==> config.mk <==
export PLATFORM = asap7
export DESIGN_NAME = player_sprite_fetch_flat
export DESIGN_NICKNAME = d
export VERILOG_FILES = /design/src/rtl/player_sprite_fetch_pkg.sv /design/src/rtl/player_sprite_fetch_if.sv /design/src/rtl/player_sprite_fetch_anim_ctrl.sv /design/src/rtl/player_sprite_fetch.sv /design/src/flat_wrapper.sv
export SDC_FILE = /design/constraint.sdc
export NUM_CORES = 1
export LEC_CHECK = 0
export ABC_AREA = 0
export BUFFER_PORTS_ARGS = -buffer_cell BUFx2_ASAP7_75t_R
export CAP_MARGIN = 20
export CORE_ASPECT_RATIO = 1.2
export CORE_MARGIN = 3
export CORE_UTILIZATION = 59
export CORNER = TC
export CTS_BUF_LIST = BUFx8_ASAP7_75t_R
export DETAILED_ROUTE_END_ITERATION = 7
export PLACE_DENSITY = 0.85
export SLEW_MARGIN = 20
export SYNTH_ARGS = -nofsm -noshare
export SYNTH_HDL_FRONTEND = slang
export SYNTH_SLANG_ARGS = --single-unit
==> constraint.sdc <==
# times in ps, capacitances in fF
create_clock -name Clk -period 720 [get_ports Clk]
set_clock_uncertainty 15 [all_clocks]
set_input_delay 36 -clock Clk [delete_from_list [all_inputs] [get_ports Clk]]
set_output_delay 36 -clock Clk [all_outputs]
set_load 0.5 [all_outputs]
==> src/rtl/player_sprite_fetch_pkg.sv <==
// Shared sprite geometry, ROM address width and animation state encoding
// for the player sprite fetch pipeline.
package player_sprite_fetch_pkg;

    localparam int SPRITE_W_DEF = 32;
    localparam int SPRITE_H_DEF = 48;
    localparam int FRAMES_DEF   = 4;
    localparam int ANIM_DIV_DEF = 8;
    localparam int ROM_AW       = 13;

    localparam logic [3:0] TRANSP_IDX_DEF = 4'h1;

    typedef enum logic {
        ANIM_IDLE,
        ANIM_WALK
    } anim_state_t;

    // Counter width helper that never collapses to zero bits.
    function automatic int clog2_min1(input int n);
        return (n > 1) ? $clog2(n) : 1;
    endfunction

endpackage

==> src/rtl/player_sprite_fetch_if.sv <==
// Sprite ROM bus: the fetch block drives the address, the synchronous ROM
// answers with a palette index one clock later.
interface player_sprite_fetch_if;
    import player_sprite_fetch_pkg::*;

    logic [ROM_AW-1:0] rom_addr;
    logic [3:0]        rom_data;

    modport master (output rom_addr, input  rom_data);
    modport slave  (input  rom_addr, output rom_data);

endinterface

==> src/rtl/player_sprite_fetch_anim_ctrl.sv <==
// Walk-cycle animation controller: IDLE/WALK state machine plus the video
// frame divider, stepped only on frame-start pulses.
module sprite_anim_ctrl
    import player_sprite_fetch_pkg::*;
#(
    parameter int FRAMES   = FRAMES_DEF,
    parameter int ANIM_DIV = ANIM_DIV_DEF,
    localparam int FW      = clog2_min1(FRAMES),
    localparam int DW      = clog2_min1(ANIM_DIV)
) (
    input  logic          clk,
    input  logic          reset_n,
    input  logic          frame_start,
    input  logic          moving,
    output logic [FW-1:0] anim_frame
);

    anim_state_t   state_q;
    logic [DW-1:0] div_q;
    logic [FW-1:0] frame_q;
    logic          div_wrap;
    logic          frame_wrap;

    assign div_wrap   = (div_q == DW'(ANIM_DIV - 1));
    assign frame_wrap = (frame_q == FW'(FRAMES - 1));

    // The frame start that enters WALK already counts as the first divider tick.
    always_ff @(posedge clk) begin
        if (!reset_n) begin
            state_q <= ANIM_IDLE;
            div_q   <= '0;
            frame_q <= '0;
        end else if (frame_start) begin
            case (state_q)
                ANIM_IDLE: begin
                    if (moving) begin
                        state_q <= ANIM_WALK;
                        if (div_wrap) begin
                            div_q   <= '0;
                            frame_q <= frame_wrap ? '0 : frame_q + FW'(1);
                        end else begin
                            div_q <= div_q + DW'(1);
                        end
                    end
                end
                default: begin
                    if (!moving) begin
                        state_q <= ANIM_IDLE;
                        div_q   <= '0;
                        frame_q <= '0;
                    end else if (div_wrap) begin
                        div_q   <= '0;
                        frame_q <= frame_wrap ? '0 : frame_q + FW'(1);
                    end else begin
                        div_q <= div_q + DW'(1);
                    end
                end
            endcase
        end
    end

    assign anim_frame = frame_q;

endmodule

==> src/rtl/player_sprite_fetch.sv <==
// Player sprite fetch: hit test and ROM addressing (stage 1), ROM latency
// alignment (stage 2), transparency keying (stage 3).
module player_sprite_fetch
    import player_sprite_fetch_pkg::*;
#(
    parameter int         SPRITE_W   = SPRITE_W_DEF,
    parameter int         SPRITE_H   = SPRITE_H_DEF,
    parameter int         FRAMES     = FRAMES_DEF,
    parameter int         ANIM_DIV   = ANIM_DIV_DEF,
    parameter logic [3:0] TRANSP_IDX = TRANSP_IDX_DEF
) (
    input  logic       Clk,
    input  logic       Reset_n,
    input  logic       vs,
    input  logic [9:0] DrawX,
    input  logic [9:0] DrawY,
    input  logic [9:0] PlayerX,
    input  logic [9:0] PlayerY,
    input  logic       facing_left,
    input  logic       moving,
    output logic [3:0] pixel_index,
    output logic       pixel_on,
    player_sprite_fetch_if.master rom
);

    localparam int FW = clog2_min1(FRAMES);

    logic              vs_q, vs_d;
    logic              frame_start_q, frame_start_d;
    logic [9:0]        px_q, px_d;
    logic [9:0]        py_q, py_d;
    logic              facing_q, facing_d;
    logic              moving_q, moving_d;
    logic [ROM_AW-1:0] rom_addr_q, rom_addr_d;
    logic              hit_d1_q, hit_d1_d;
    logic              hit_d2_q, hit_d2_d;
    logic [3:0]        pixel_index_q, pixel_index_d;
    logic              pixel_on_q, pixel_on_d;

    logic [FW-1:0]     anim_frame;
    logic [10:0]       x_ext, y_ext, x_lo, y_lo;
    logic              hit;
    logic [9:0]        lx, ly, lx_m;

    sprite_anim_ctrl #(
        .FRAMES   (FRAMES),
        .ANIM_DIV (ANIM_DIV)
    ) u_anim (
        .clk         (Clk),
        .reset_n     (Reset_n),
        .frame_start (frame_start_q),
        .moving      (moving_d),
        .anim_frame  (anim_frame)
    );

    // Position, facing and moving are only sampled on frame start so a frame is never torn.
    always_comb begin
        vs_d          = vs;
        frame_start_d = vs & ~vs_q;
        px_d          = frame_start_q ? PlayerX     : px_q;
        py_d          = frame_start_q ? PlayerY     : py_q;
        facing_d      = frame_start_q ? facing_left : facing_q;
        moving_d      = frame_start_q ? moving      : moving_q;
    end

    // Bounds are compared one bit wider so PlayerX near 1023 plus the width cannot wrap.
    always_comb begin
        x_ext = {1'b0, DrawX};
        y_ext = {1'b0, DrawY};
        x_lo  = {1'b0, px_q};
        y_lo  = {1'b0, py_q};
        hit   = (x_ext >= x_lo) && (x_ext < x_lo + 11'(SPRITE_W)) &&
                (y_ext >= y_lo) && (y_ext < y_lo + 11'(SPRITE_H));
        lx    = DrawX - px_q;
        ly    = DrawY - py_q;
        lx_m  = facing_q ? (10'(SPRITE_W - 1) - lx) : lx;

        rom_addr_d = '0;
        if (hit) begin
            rom_addr_d = ROM_AW'(anim_frame) * ROM_AW'(SPRITE_W * SPRITE_H) +
                         ROM_AW'(ly) * ROM_AW'(SPRITE_W) + ROM_AW'(lx_m);
        end
        hit_d1_d = hit;
        hit_d2_d = hit_d1_q;
    end

    // hit_d2 lines up with rom_data because the ROM adds exactly one cycle.
    always_comb begin
        pixel_index_d = '0;
        pixel_on_d    = 1'b0;
        if (hit_d2_q) begin
            pixel_index_d = rom.rom_data;
            pixel_on_d    = (rom.rom_data != TRANSP_IDX);
        end
    end

    always_ff @(posedge Clk) begin
        if (!Reset_n) begin
            vs_q          <= 1'b1;
            frame_start_q <= 1'b0;
            px_q          <= '0;
            py_q          <= '0;
            facing_q      <= 1'b0;
            moving_q      <= 1'b0;
            rom_addr_q    <= '0;
            hit_d1_q      <= 1'b0;
            hit_d2_q      <= 1'b0;
            pixel_index_q <= '0;
            pixel_on_q    <= 1'b0;
        end else begin
            vs_q          <= vs_d;
            frame_start_q <= frame_start_d;
            px_q          <= px_d;
            py_q          <= py_d;
            facing_q      <= facing_d;
            moving_q      <= moving_d;
            rom_addr_q    <= rom_addr_d;
            hit_d1_q      <= hit_d1_d;
            hit_d2_q      <= hit_d2_d;
            pixel_index_q <= pixel_index_d;
            pixel_on_q    <= pixel_on_d;
        end
    end

    assign rom.rom_addr = rom_addr_q;
    assign pixel_index  = pixel_index_q;
    assign pixel_on     = pixel_on_q;

endmodule

==> src/flat_wrapper.sv <==
// flat-port wrapper written by rule: the top's interface ports become plain ports
module player_sprite_fetch_flat import player_sprite_fetch_pkg::*;
#(
    parameter int         SPRITE_W   = SPRITE_W_DEF,
    parameter int         SPRITE_H   = SPRITE_H_DEF,
    parameter int         FRAMES     = FRAMES_DEF,
    parameter int         ANIM_DIV   = ANIM_DIV_DEF,
    parameter logic [3:0] TRANSP_IDX = TRANSP_IDX_DEF
)
  (Clk, Reset_n, vs, DrawX, DrawY, PlayerX, PlayerY, facing_left, moving, pixel_index, pixel_on, rom_rom_addr, rom_rom_data);
  player_sprite_fetch_if rom_i ();
  input  logic Clk;
  input  logic Reset_n;
  input  logic vs;
  input  logic [9:0] DrawX;
  input  logic [9:0] DrawY;
  input  logic [9:0] PlayerX;
  input  logic [9:0] PlayerY;
  input  logic facing_left;
  input  logic moving;
  output logic [3:0] pixel_index;
  output logic pixel_on;
  output wire logic [$bits(rom_i.rom_addr)-1:0] rom_rom_addr;
  input wire logic [$bits(rom_i.rom_data)-1:0] rom_rom_data;
  assign rom_rom_addr = rom_i.rom_addr;
  assign rom_i.rom_data = rom_rom_data;
  player_sprite_fetch #(.SPRITE_W(SPRITE_W), .SPRITE_H(SPRITE_H), .FRAMES(FRAMES), .ANIM_DIV(ANIM_DIV), .TRANSP_IDX(TRANSP_IDX)) u_core (.Clk(Clk), .Reset_n(Reset_n), .vs(vs), .DrawX(DrawX), .DrawY(DrawY), .PlayerX(PlayerX), .PlayerY(PlayerY), .facing_left(facing_left), .moving(moving), .pixel_index(pixel_index), .pixel_on(pixel_on), .rom(rom_i));
endmodule
== Yosys cells after proc, flatten, opt, wreduce, memory -nomap -nowiden ==
Cells that the tools add are included.

* Add/subtract/negate cells: 9
* $mul: 1
* Divide/modulo/power cells: 0
* $lt $le $gt $ge: 4
* Equality and inequality tests: 3
* Shift-type cells: 0
* Mux-type cells: 12
* Bitwise logic cells: 2
* Reduce and logical (&&, ||, !) cells: 7

{| class="wikitable"
|+ Operator list
! cell !! number
|-
| 10-bit by 6-bit adder with 11-bit output (second input constant) || 2
|-
| 10-bit by 11-bit less-than comparator with 1-bit output || 2
|-
| 10-bit greater-or-equal comparator || 2
|-
| 13-bit by 10-bit adder with 13-bit output || 1
|-
| 13-bit adder || 1
|-
| 3-bit 2-to-1 mux || 4
|-
| 10-bit 2-to-1 mux || 1
|-
| 2-bit 2-to-1 mux || 5
|-
| 10-bit subtractor || 1
|-
| 5-bit by 10-bit subtractor with 10-bit output (first input constant) || 1
|-
| 8-bit subtractor || 1
|-
| 2-bit AND reduction || 3
|-
| 2-bit by 2-bit multiplier with 4-bit output (second input constant) || 1
|-
| 4-bit by 1-bit != test with 1-bit output (second input constant) || 1
|-
| 3-bit by 1-bit adder with 3-bit output (second input constant) || 1
|-
| 3-bit equality test (second input constant) || 1
|-
| 1-bit logical AND || 3
|-
| 2-bit by 1-bit adder with 2-bit output (second input constant) || 1
|-
| 2-bit equality test (second input constant) || 1
|-
| 1-bit 2-to-1 mux || 2
|-
| 2-bit nonzero test || 1
|-
| 1-bit AND || 1
|-
| 1-bit NOT || 1
|}

* Register bits after elaboration: 50
* Latch bits: 0
* RAM bits: 0
* ROM bits: 0
* Bits of input ports: 49
* Logic and storage cells: 52
* Memories: 0

== Depth between registers and ports, before layout ==
Gate-level depths: netlist of the first run.

* Depth in word-level cells: 6
* Mapped depth: 19
* Mapped depth without buffers: 19

== Cells and area by module ==
Synthesis of the first run repeated with hierarchy kept, for this count alone.

* Cell total of the unflattened synthesis: 401
* Area total of the unflattened synthesis: 51.394 um2

{| class="wikitable"
|+ By module, submodules not included
! module !! instances !! cells an instance !! area an instance (um2) !! seq. area each (um2)
|-
| player_sprite_fetch || 1 || 367 || 47.020 || 12.830
|-
| sprite_anim_ctrl || 1 || 34 || 4.374 || 1.750
|}

== Least setup slack after synthesis of the first run ==
OpenSTA, ideal clock, no wires.

* Kind: reg2reg
* Start: register u_core.px_q[0]
* End: register u_core.rom_addr_q[11], in the netlist u_core.rom.rom_addr[11]
* Library setup time: 20.5 ps
* Data arrival time: 591.7 ps
* Required time: 684.5 ps
* Slack: 92.8 ps
* Cell stages (with the launch flop): 16
* Path through: DFFHQNx1 > OR2x2 > FAx1 > INVx1 > AO221x1 > AO31x2 > XNOR2x2 > AND4x1 > AO21x1 > XNOR2x2 > FAx1 > FAx1 > FAx1 > XNOR2x2 > XNOR2x2 > AND4x2

* Cells in the longest elaborated chain, start to end: 6
* Elaborated cells between the ends (all ways): 11

{| class="wikitable"
|+ Ends and longest elaborated chain
! element !! line !! RTL
|-
| from (decl) || player_sprite_fetch.sv:30 || <nowiki>logic [9:0] px_q, px_d;</nowiki>
|-
| from (signal assigned) || player_sprite_fetch.sv:113 || <nowiki>px_q <= px_d;</nowiki>
|-
| branches (longest 6 deep; another with 13-bit by 10-bit adder with 13-bit output) || -- ||
|-
| to (signal assigned) || player_sprite_fetch.sv:117 || <nowiki>rom_addr_q <= rom_addr_d;</nowiki>
|-
| to (decl) || player_sprite_fetch.sv:34 || <nowiki>logic [ROM_AW-1:0] rom_addr_q, rom_addr_d;</nowiki>
|}

Several ways; the timed one is not identified.
A chain may end at the register's enable or synchronous reset.

== Worst setup path in the final report of the first run ==
* Start: register u_core.px_q[0]
* End: register u_core.rom_addr_q[12], in the netlist u_core.rom.rom_addr[12]

The elaborated chain is that of the path after synthesis.

==> run metrics, run 1 <==
Area Growth Syn to Fin=14.3%; DR iter-0 viols=124; CTS tree=done; CP Max Fanout=5; Die Area=241 sq um; Slew Viols, Final=0; clk slew on worst S/H paths=21 ps; M4 usage=3.86%; Post-DP HPWL=866 microns; cells after synthesis=409; commonest register cell after synthesis=DFFHQNx1; crit end category=flip-flop; #FFs+latches synth=49; Clock Latency Late Sink=51 ps; Power Density=3410 nW/um^2; outcome=finished clean; Post-CTS Resized=0; Die X=14.7 microns; critical path class=reg2reg; required time worst endpoint=743 ps; remaining global-route overflow=0; DR WL/cell=1.84 microns; Vias/cell=6.60; Starting Density=62.0%; H-tree Lvls=2; final cell count without fillers=552; CP max stage cell=DFFHQNx1; fin crit share=90.7%; TNS Setup=0 ps; ranking of synthesized cells by area=DFFHQNx1 (27%), XNOR2x2 (9.3%), XOR2x2 (6.6%); setup violators final=0; Yosys top cell area share=26.7%; Ys Warns=1; clk sinks=49; first-pass GRT wire length=1600 microns; DRC=0; CTS Buffer Depth=2; number of max-cap violations=0; syn nets=468; pin count of the biggest net entering global routing=40; count leader, synth=INVx1; M3 GRT Util=9.28%; Slew headroom=48.7%; crit path cell chain=OR2x2 > FAx1 > INVx1 > AO221x1 > AO31x2 > XNOR2x2 > AND4x1 > AO21x1 > XNOR2x2 > FAx1 > FAx1 > INVx1 > MAJx2 > MAJx2 > XNOR2x2 > AND3x1; maximum vdd ir drop=0.00126 V; post-layout net count=536; vias in the first global route=3,468; CTS root buffer=BUFx8; Crit path largest cell delay=68 ps; Ports=67; RSZ-0062 raised after global routing=no; most common library cells after synthesis=INVx1 (50), DFFHQNx1 (49), XNOR2x2 (31), AND2x2 (28), NAND2x1 (28); cell row count=37; distinct cell type count after synthesis=39; Placed Cells=529; slew at the pin closest to its max-slew limit=164 ps; register-to-register setup slack=67 ps; Achievable Freq=1.53 GHz; GRT busiest layer=M3; Post-Route WL=1020 microns; I/O Buffers=66; sequential fraction of the synthesis area=26.7%; share of cells above drive strength 1=52.1%; # diodes=0; Core Region=86.3 sq um; Mapped Area=53.5 sq um; synthesized area per cell=0.131 sq um; setup bufs post-CTS=0; post-detailed-route count of antenna-violating nets=0; die height=16.4 microns; startpoint types=flip-flop; Initial DRT Pass Iterations=4; Arrival @ worst endpoint=676 ps; Tot GR Track Use=5.08%; Reg2Reg Depth=16; area leader, netlist=DFFHQNx1; Min-Delay Path Class=in2reg; M2 GRT Util=9.00%; via count=3,644; async set-reset flop share out of synthesis=0%; Final min period=653 ps; Leak=51.5 nW; Num CTS Buffers=5; hold path depth=2; placer congestion estimate=0.542; Layout fillers=427; final hold violation count=0
-- placed cells by master (no fill, tap or decap), types with 6 or more instances in the layout --
master,n
AND2x2,28
AND3x1,21
AO21x1,18
BUFx2,81
DFFHQNx1,49
FAx1,10
INVx1,50
MAJx2,7
MAJx3,6
NAND2x1,28
NOR2x1,6
OA211x2,26
OA21x2,8
OR2x2,15
OR3x1,13
XNOR2x2,31
XOR2x2,22
-- report_power, final --
part           switching, mW  internal [mW]  total [mW]
combinational         0.0308         0.0376      0.0685
clock                 0.0285         0.0259      0.0544
sequential           0.00259         0.0827      0.0853
-- final cells by class --
type	instances	area [sq um]	area share (%)
repair buffers	82	5.99	9.81
multi-input cells	289	35.3	57.8
clock buffers	5	0.875	1.43
clock inverters	3	0.262	0.429
inverters	50	2.19	3.58
well taps	74	2.16	3.53
flip-flops and latches	49	14.3	23.4
-- stage by stage --
stage | area (sq um) | total power, mW | hold WS, ps | setup slack, ps | utilization, %
floorplan | 53.5 | 0.147 | 22.3 | 92.8 | -
global placement | 58.9 | 0.154 | 34.0 | 76.3 | 68.2
detailed placement | 58.9 | 0.156 | 34.7 | 65.2 | 68.2
CTS | 60.4 | 0.208 | 0.0483 | 67.2 | 69.9
global route | 61.1 | 0.214 | 0.0882 | 45.7 | 70.8
finish | 61.1 | 0.208 | 0.644 | 66.8 | 70.8
-- path summary, 6_finish.rpt --
kind	startpoint	endpoint
hold reg to reg	u_core.vs_q	u_core.frame_start_q
setup / recovery	u_core.px_q[0]	u_core.rom.rom_addr[12]
hold / removal	PlayerY[8]	u_core.py_q[8]
setup reg to reg	u_core.px_q[0]	u_core.rom.rom_addr[12]
-- worst max-delay path: cells and delay by family (launching register included) --
family	cells	cell delay, ps
compound gates	3	99
buf+inv	2	41
flops	1	68
simple gates	3	105
xor+xnor	3	103
fa+ha+maj	5	208
-- logic make-up after synthesis --
family | after synthesis | share of synthesized area [%]
AOI/OAI and AO/OA | 77 | 17.6
xor gates and xnor gates | 54 | 16.2
adders and majority gates | 23 | 7.17
buffers and inverters | 71 | 7.20
DFF | 49 | 26.7
and+or+nand+nor | 135 | 25.1
-- state kept, by name (all words and copies together) (netlist names), 2 cells and up --
register,cells
u_core.rom.rom_addr,13
u_core.u_anim.div_q,3
u_core.pixel_index,4
u_core.u_anim.anim_frame,2
u_core.py_q,10
u_core.px_q,10
-- repair_timing --
action | CTS | global route
hold buffers | 5 | 10
endpoints found under the hold margin | 6 | 10
endpoints found under the setup margin | 0 | 0
-- layer usage --
layer,vias up,wire [microns]
M5,0,91
M2,1930,329
M3,178,437
M1,1495,-
M6,0,0
M4,41,158
M7,-,0
Power figures use the tool's default switching activity.
==> inputs of run 2 (changes only) <==
--- a/config.mk
+++ b/config.mk
@@ -8,13 +8,15 @@
 export ABC_AREA = 0
 export BUFFER_PORTS_ARGS = -buffer_cell BUFx2_ASAP7_75t_R
 export CAP_MARGIN = 20
+export CELL_PAD_IN_SITES_DETAIL_PLACEMENT = 1
+export CELL_PAD_IN_SITES_GLOBAL_PLACEMENT = 1
 export CORE_ASPECT_RATIO = 1.2
 export CORE_MARGIN = 3
-export CORE_UTILIZATION = 59
+export CORE_UTILIZATION = 46
 export CORNER = TC
 export CTS_BUF_LIST = BUFx8_ASAP7_75t_R
 export DETAILED_ROUTE_END_ITERATION = 7
-export PLACE_DENSITY = 0.85
+export PLACE_DENSITY = 0.84
 export SLEW_MARGIN = 20
 export SYNTH_ARGS = -nofsm -noshare
 export SYNTH_HDL_FRONTEND = slang
==> run metrics, run 2 (synthesis results as in run 1) <==
Crit path largest cell delay=68 ps; Post-Route WL=1130 microns; RSZ-0062 raised after global routing=no; Die Area=282 sq um; Min-Delay Path Class=in2reg; Post-DP HPWL=932 microns; hold endpoint=u_core.vs_q; slew at the pin closest to its max-slew limit=164 ps; M2 WL=389 microns; post-detailed-route count of antenna-violating nets=0; Leak=52.0 nW; M3 wire len=509 microns; Ports=67; clk sinks=49; Core Region=111 sq um; die height=17.8 microns; Slew headroom=48.9%; I/O Buffers=66; TNS Setup=0 ps; Critical R2R Capture=u_core.rom.rom_addr[12]; remaining global-route overflow=0; Initial DRT Pass Iterations=4; Final min period=652 ps; via count=3,667; CTS Buffer Depth=2; Reg2Reg Depth=16; crit end category=flip-flop; pin count of the biggest net entering global routing=39; critical path class=reg2reg; DRC=0; Clock Latency Late Sink=52 ps; WP buf/inv=2; fin crit share=90.6%; Vias/cell=6.47; Tot GR Track Use=4.83%; most frequent cells in the layout=BUFx2 (86), INVx1 (50), DFFHQNx1 (49); final hold violation count=0; CP max stage cell=DFFHQNx1; Area Growth Syn to Fin=16.1%; clk slew on worst S/H paths=21 ps; setup violators final=0; Power Density=3440 nW/um^2; Starting Density=48.3%; Achievable Freq=1.53 GHz; min-delay src=vs; cell family with the largest share of critical-path delay=adder cells; CTS root buffer=BUFx8; outcome=finished clean; Finished Core Util=56.0%; commonest non-fill, non-tap cell in the layout=BUFx2; part of the power in registers=39.9%; placer congestion estimate=0.550; post-layout net count=541; CP Max Fanout=5; power share of the clock group=27.8%; first-pass GRT wire length=1780 microns; Slew Viols, Final=0; register-to-register setup slack=68 ps; worst r2r src=u_core.px_q[0]; Die X=15.8 microns; maximum vdd ir drop=0.00137 V; Post-CTS Resized=0; worst hold slack=2.99 ps; max reg flops=13; share of cells above drive strength 1=52.6%; cell row count=42; Num CTS Buffers=5; DR WL/cell=1.99 microns; # diodes=0; Cell Int Power=0.148 mW; CTS tree=done; hold path depth=4; required time worst endpoint=744 ps; M4 wire len=146 microns; crit path cell chain=OR2x2 > FAx1 > INVx1 > AO221x1 > AO31x2 > XNOR2x2 > AND4x1 > AO21x1 > XNOR2x2 > FAx1 > FAx1 > INVx1 > MAJx2 > MAJx2 > XNOR2x2 > AND3x1; H-tree Lvls=2; power share of the combinational group=32.3%; startpoint types=flip-flop; Arrival @ worst endpoint=676 ps; NetSw=0.0659 mW; DR iter-0 viols=107; number of max-cap violations=0; vias in the first global route=3,667; Switching Share=30.8%
## run 2: repair_timing
action,CTS,global route
setup buffers,0,0
hold buffers,19,1
endpoints found under the hold margin,20,1
## run 2: power by group through the flow
stage | Combinational [mW] | Clock (mW) | Sequential, mW
CTS | 0.0692 | 0.0606 | 0.0853
global placement | 0.0663 | 0 | 0.0885
global route | 0.0725 | 0.0626 | 0.0854
finish | 0.0690 | 0.0595 | 0.0852
floorplan | 0.0591 | 0 | 0.0874
detailed placement | 0.0673 | 0 | 0.0886
## run 2: worst max path at each step
| stage | startpoint | to | cells after the start |
|---|---|---|---|
| floorplan | u_core.px_q[0] | u_core.rom.rom_addr[11] | 15 |
| global placement | u_core.px_q[0] | u_core.rom.rom_addr[12] | 16 |
| detailed placement | u_core.px_q[0] | u_core.rom.rom_addr[12] | 16 |
| CTS | u_core.px_q[0] | u_core.rom.rom_addr[12] | 16 |
| global route | u_core.px_q[0] | u_core.rom.rom_addr[12] | 16 |
| finish | u_core.px_q[0] | u_core.rom.rom_addr[12] | 16 |
## run 2: cell type report
cell class / count / area [sq um]
multi-input cells: 289 / 35.3
clock buffers: 5 / 0.875
flip-flops and latches: 49 / 14.3
repair buffers: 87 / 6.36
fillers: 813 / 48.8
inverters: 50 / 2.19
clock inverters: 3 / 0.583
well taps: 84 / 2.45
## run 2: layer usage
metal	track usage (%)	share of wire, %	vias to the layer above
M5	2.40	7.2	0
M4	3.22	13	49
M3	9.06	45	148
M2	9.06	34	1966
M7	0	0	-
M1	-	-	1504
M6	0	0	0
## run 2: worst register-to-register path: cells and delay by family, from the launching register on
family | cells | stage delay (ps)
XOR/XNOR | 3 | 103
adder cells (fa/ha/maj) | 5 | 208
flip-flops | 1 | 68
AND/OR/NAND/NOR | 3 | 106
AO/OA/AOI/OAI | 3 | 100
buffers and inverters | 2 | 42
## run 2: per-stage QoR
step	instances	instance area (sq um)	setup WS [ps]	total power, mW
2_1_floorplan	409	53.5	92.8	0.147
3_3_place_gp	539	59.2	74.0	0.155
3_5_place_dp	539	59.2	63.3	0.156
4_1_cts	566	62.0	65.4	0.215
5_1_grt	567	62.1	45.8	0.220
6_report	567	62.1	67.6	0.214
==> inputs of run 3 (changes only) <==
--- a/config.mk
+++ b/config.mk
@@ -6,17 +6,17 @@
 export NUM_CORES = 1
 export LEC_CHECK = 0
 export ABC_AREA = 0
-export BUFFER_PORTS_ARGS = -buffer_cell BUFx2_ASAP7_75t_R
 export CAP_MARGIN = 20
 export CELL_PAD_IN_SITES_DETAIL_PLACEMENT = 1
 export CELL_PAD_IN_SITES_GLOBAL_PLACEMENT = 1
 export CORE_ASPECT_RATIO = 1.2
 export CORE_MARGIN = 3
-export CORE_UTILIZATION = 46
+export CORE_UTILIZATION = 51
 export CORNER = TC
 export CTS_BUF_LIST = BUFx8_ASAP7_75t_R
 export DETAILED_ROUTE_END_ITERATION = 7
-export PLACE_DENSITY = 0.84
+export DONT_BUFFER_PORTS = 1
+export PLACE_DENSITY = 0.86
 export SLEW_MARGIN = 20
 export SYNTH_ARGS = -nofsm -noshare
 export SYNTH_HDL_FRONTEND = slang
==> constraint.sdc (replaced) <==
# times in ps, capacitances in fF
create_clock -name Clk -period 640 [get_ports Clk]
set_clock_uncertainty 15 [all_clocks]
set_input_delay 32 -clock Clk [delete_from_list [all_inputs] [get_ports Clk]]
set_output_delay 32 -clock Clk [all_outputs]
set_load 0.5 [all_outputs]
==> run metrics, run 3 (synthesis results as in run 1) <==
DR iter-0 viols=121; post-layout net count=509; DRC=0; setup bufs post-CTS=0; TNS Setup=0 ps; CP max stage cell=FAx1; max reg flops=13; crit path cell chain=OR2x2 > FAx1 > INVx1 > AO221x1 > AO31x2 > XNOR2x2 > AND4x2 > AO21x1 > XNOR2x2 > FAx1 > FAx1 > INVx1 > MAJx2 > MAJx2 > XNOR2x2 > AND3x1; Cell Area, Placed=54.7 sq um; startpoint types=flip-flop; setup violators final=0; min-delay src=moving; Leak=50.3 nW; H-tree Lvls=2; Crit path largest cell delay=61 ps; most frequent cells in the layout=INVx1 (50), BUFx2 (49), DFFHQNx1 (49); final hold violation count=1; outcome=complete, but fails checks; maximum vdd ir drop=0.00124 V; Achievable Freq=1.62 GHz; crit end category=flip-flop; Num CTS Buffers=5; CP Max Fanout=5; DR WL/cell=2.27 microns; Vias/cell=6.68; M2 WL=385 microns; remaining global-route overflow=0; via count=3,547; Critical R2R Capture=u_core.rom.rom_addr[12]; clk slew on worst S/H paths=23 ps; pin count of the biggest net entering global routing=39; Pwr Total=0.234 mW; Die Area=264 sq um; Post-Route WL=1200 microns; hold path depth=3; Arrival @ worst endpoint=642 ps; failing checks=negative hold slack; CTS tree=done; register-to-register setup slack=21 ps; Starting Density=53.3%; I/O Buffers=0; M4 wire len=169 microns; Initial DRT Pass Iterations=4; post-detailed-route count of antenna-violating nets=0; Layout fillers=727; die height=17.2 microns; fin crit share=96.7%; cell area after layout=59.6 sq um; Post-DP HPWL=916 microns; share of cells above drive strength 1=49.4%; Min-Delay Path Class=in2reg; Core Region=100 sq um; hold endpoint=u_core.u_anim.state_q; vias in the first global route=3,668; Clock Latency Late Sink=52 ps; Final min period=619 ps; Tot GR Track Use=5.49%; clk sinks=49; Reg2Reg Depth=16; worst hold slack=-0.447 ps; commonest non-fill, non-tap cell in the layout=INVx1; worst r2r src=u_core.px_q[0]; Power Density=3920 nW/um^2; critical path class=reg2reg; number of max-cap violations=0; Die X=15.3 microns; Slew headroom=66.5%; # diodes=0; cell row count=40; required time worst endpoint=663 ps; Ports=67; slew at the pin closest to its max-slew limit=107 ps; first-pass GRT wire length=1870 microns; CTS root buffer=BUFx8; Levels on crit path=16; Area Growth Syn to Fin=11.5%; Slew Viols, Final=0; CTS Buffer Depth=2; M3 wire len=551 microns; RSZ-0062 raised after global routing=no; placer congestion estimate=0.552; cell family with the largest share of critical-path delay=adder cells; WP buf/inv=2
[run 3: changes by cell type in the layout (fill, tap and decap cells not counted)]
cell / before / now
INVx6: 2 / 1
CKINVDCx5p33: 0 / 1
BUFx3: 1 / 6
CKINVDCx6p67: 1 / 0
INVx3: 0 / 1
AND4x1: 5 / 4
AND4x2: 2 / 3
BUFx2: 86 / 49
[run 3: metal layers]
layer  GRT usage [%]  up-vias  share of wire, %
M7                 0        -                 0
M6                 0        0                 0
M5              2.78        0               8.0
M4              3.98       38                14
M3              10.8      159                46
M2              9.44     1910                32
M1                 -     1440                 -
[run 3: worst register-to-register path, stage delays in order, from the launching register on]
cell	delay, ps
DFFHQNx1	54
OR2x2	28
FAx1	30
INVx1	21
AO221x1	46
AO31x2	27
XNOR2x2	36
AND4x2	47
AO21x1	25
XNOR2x2	37
FAx1	61
FAx1	48
INVx1	20
MAJx2	33
MAJx2	28
XNOR2x2	28
AND3x1	24
[run 3: power by group]
| part | switching, mW | total [mW] | internal, mW |
|---|---|---|---|
| logic | 0.0329 | 0.0738 | 0.0408 |
| registers | 0.00237 | 0.0953 | 0.0929 |
| clock network | 0.0350 | 0.0647 | 0.0297 |
[run 3: area by class of cell]
class	count	area, sq um	area share, %
inverters	50	2.19	3.67
clock buffers	5	0.875	1.47
multi-input cells	289	35.4	59.3
flip-flops and latches	49	14.3	24.0
clock inverters	3	0.510	0.856
repair buffers	55	4.10	6.87
well taps	80	2.33	3.91
[run 3: worst max path at each step]
stage	startpoint	endpoint	slack, ps
global route	u_core.px_q[0]	u_core.rom.rom_addr[12]	1
floorplan	u_core.px_q[0]	u_core.rom.rom_addr[11]	13
detailed placement	u_core.px_q[0]	u_core.rom.rom_addr[12]	1
CTS	u_core.px_q[0]	u_core.rom.rom_addr[12]	3
finish	u_core.px_q[0]	u_core.rom.rom_addr[12]	21
global placement	u_core.px_q[0]	u_core.rom.rom_addr[12]	15
[run 3: what timing repair did]
item,4_1_cts,5_1_grt
setup endpoints to repair,0,2
hold buffers,48,1
hold endpoints to repair,35,1
resized for setup,0,1
[run 3: per-stage QoR]
stage | hold WS, ps | setup slack [ps] | instances | util [%]
after floorplan | 18.3 | 12.8 | 409 | -
after global placement | 17.3 | 14.9 | 474 | 54.5
after detailed placement | 17.3 | 1.44 | 474 | 54.5
after CTS | 0.314 | 3.42 | 530 | 59.4
after global routing | 0.549 | 1.33 | 531 | 59.5
final | -0.447 | 21.2 | 531 | 59.5
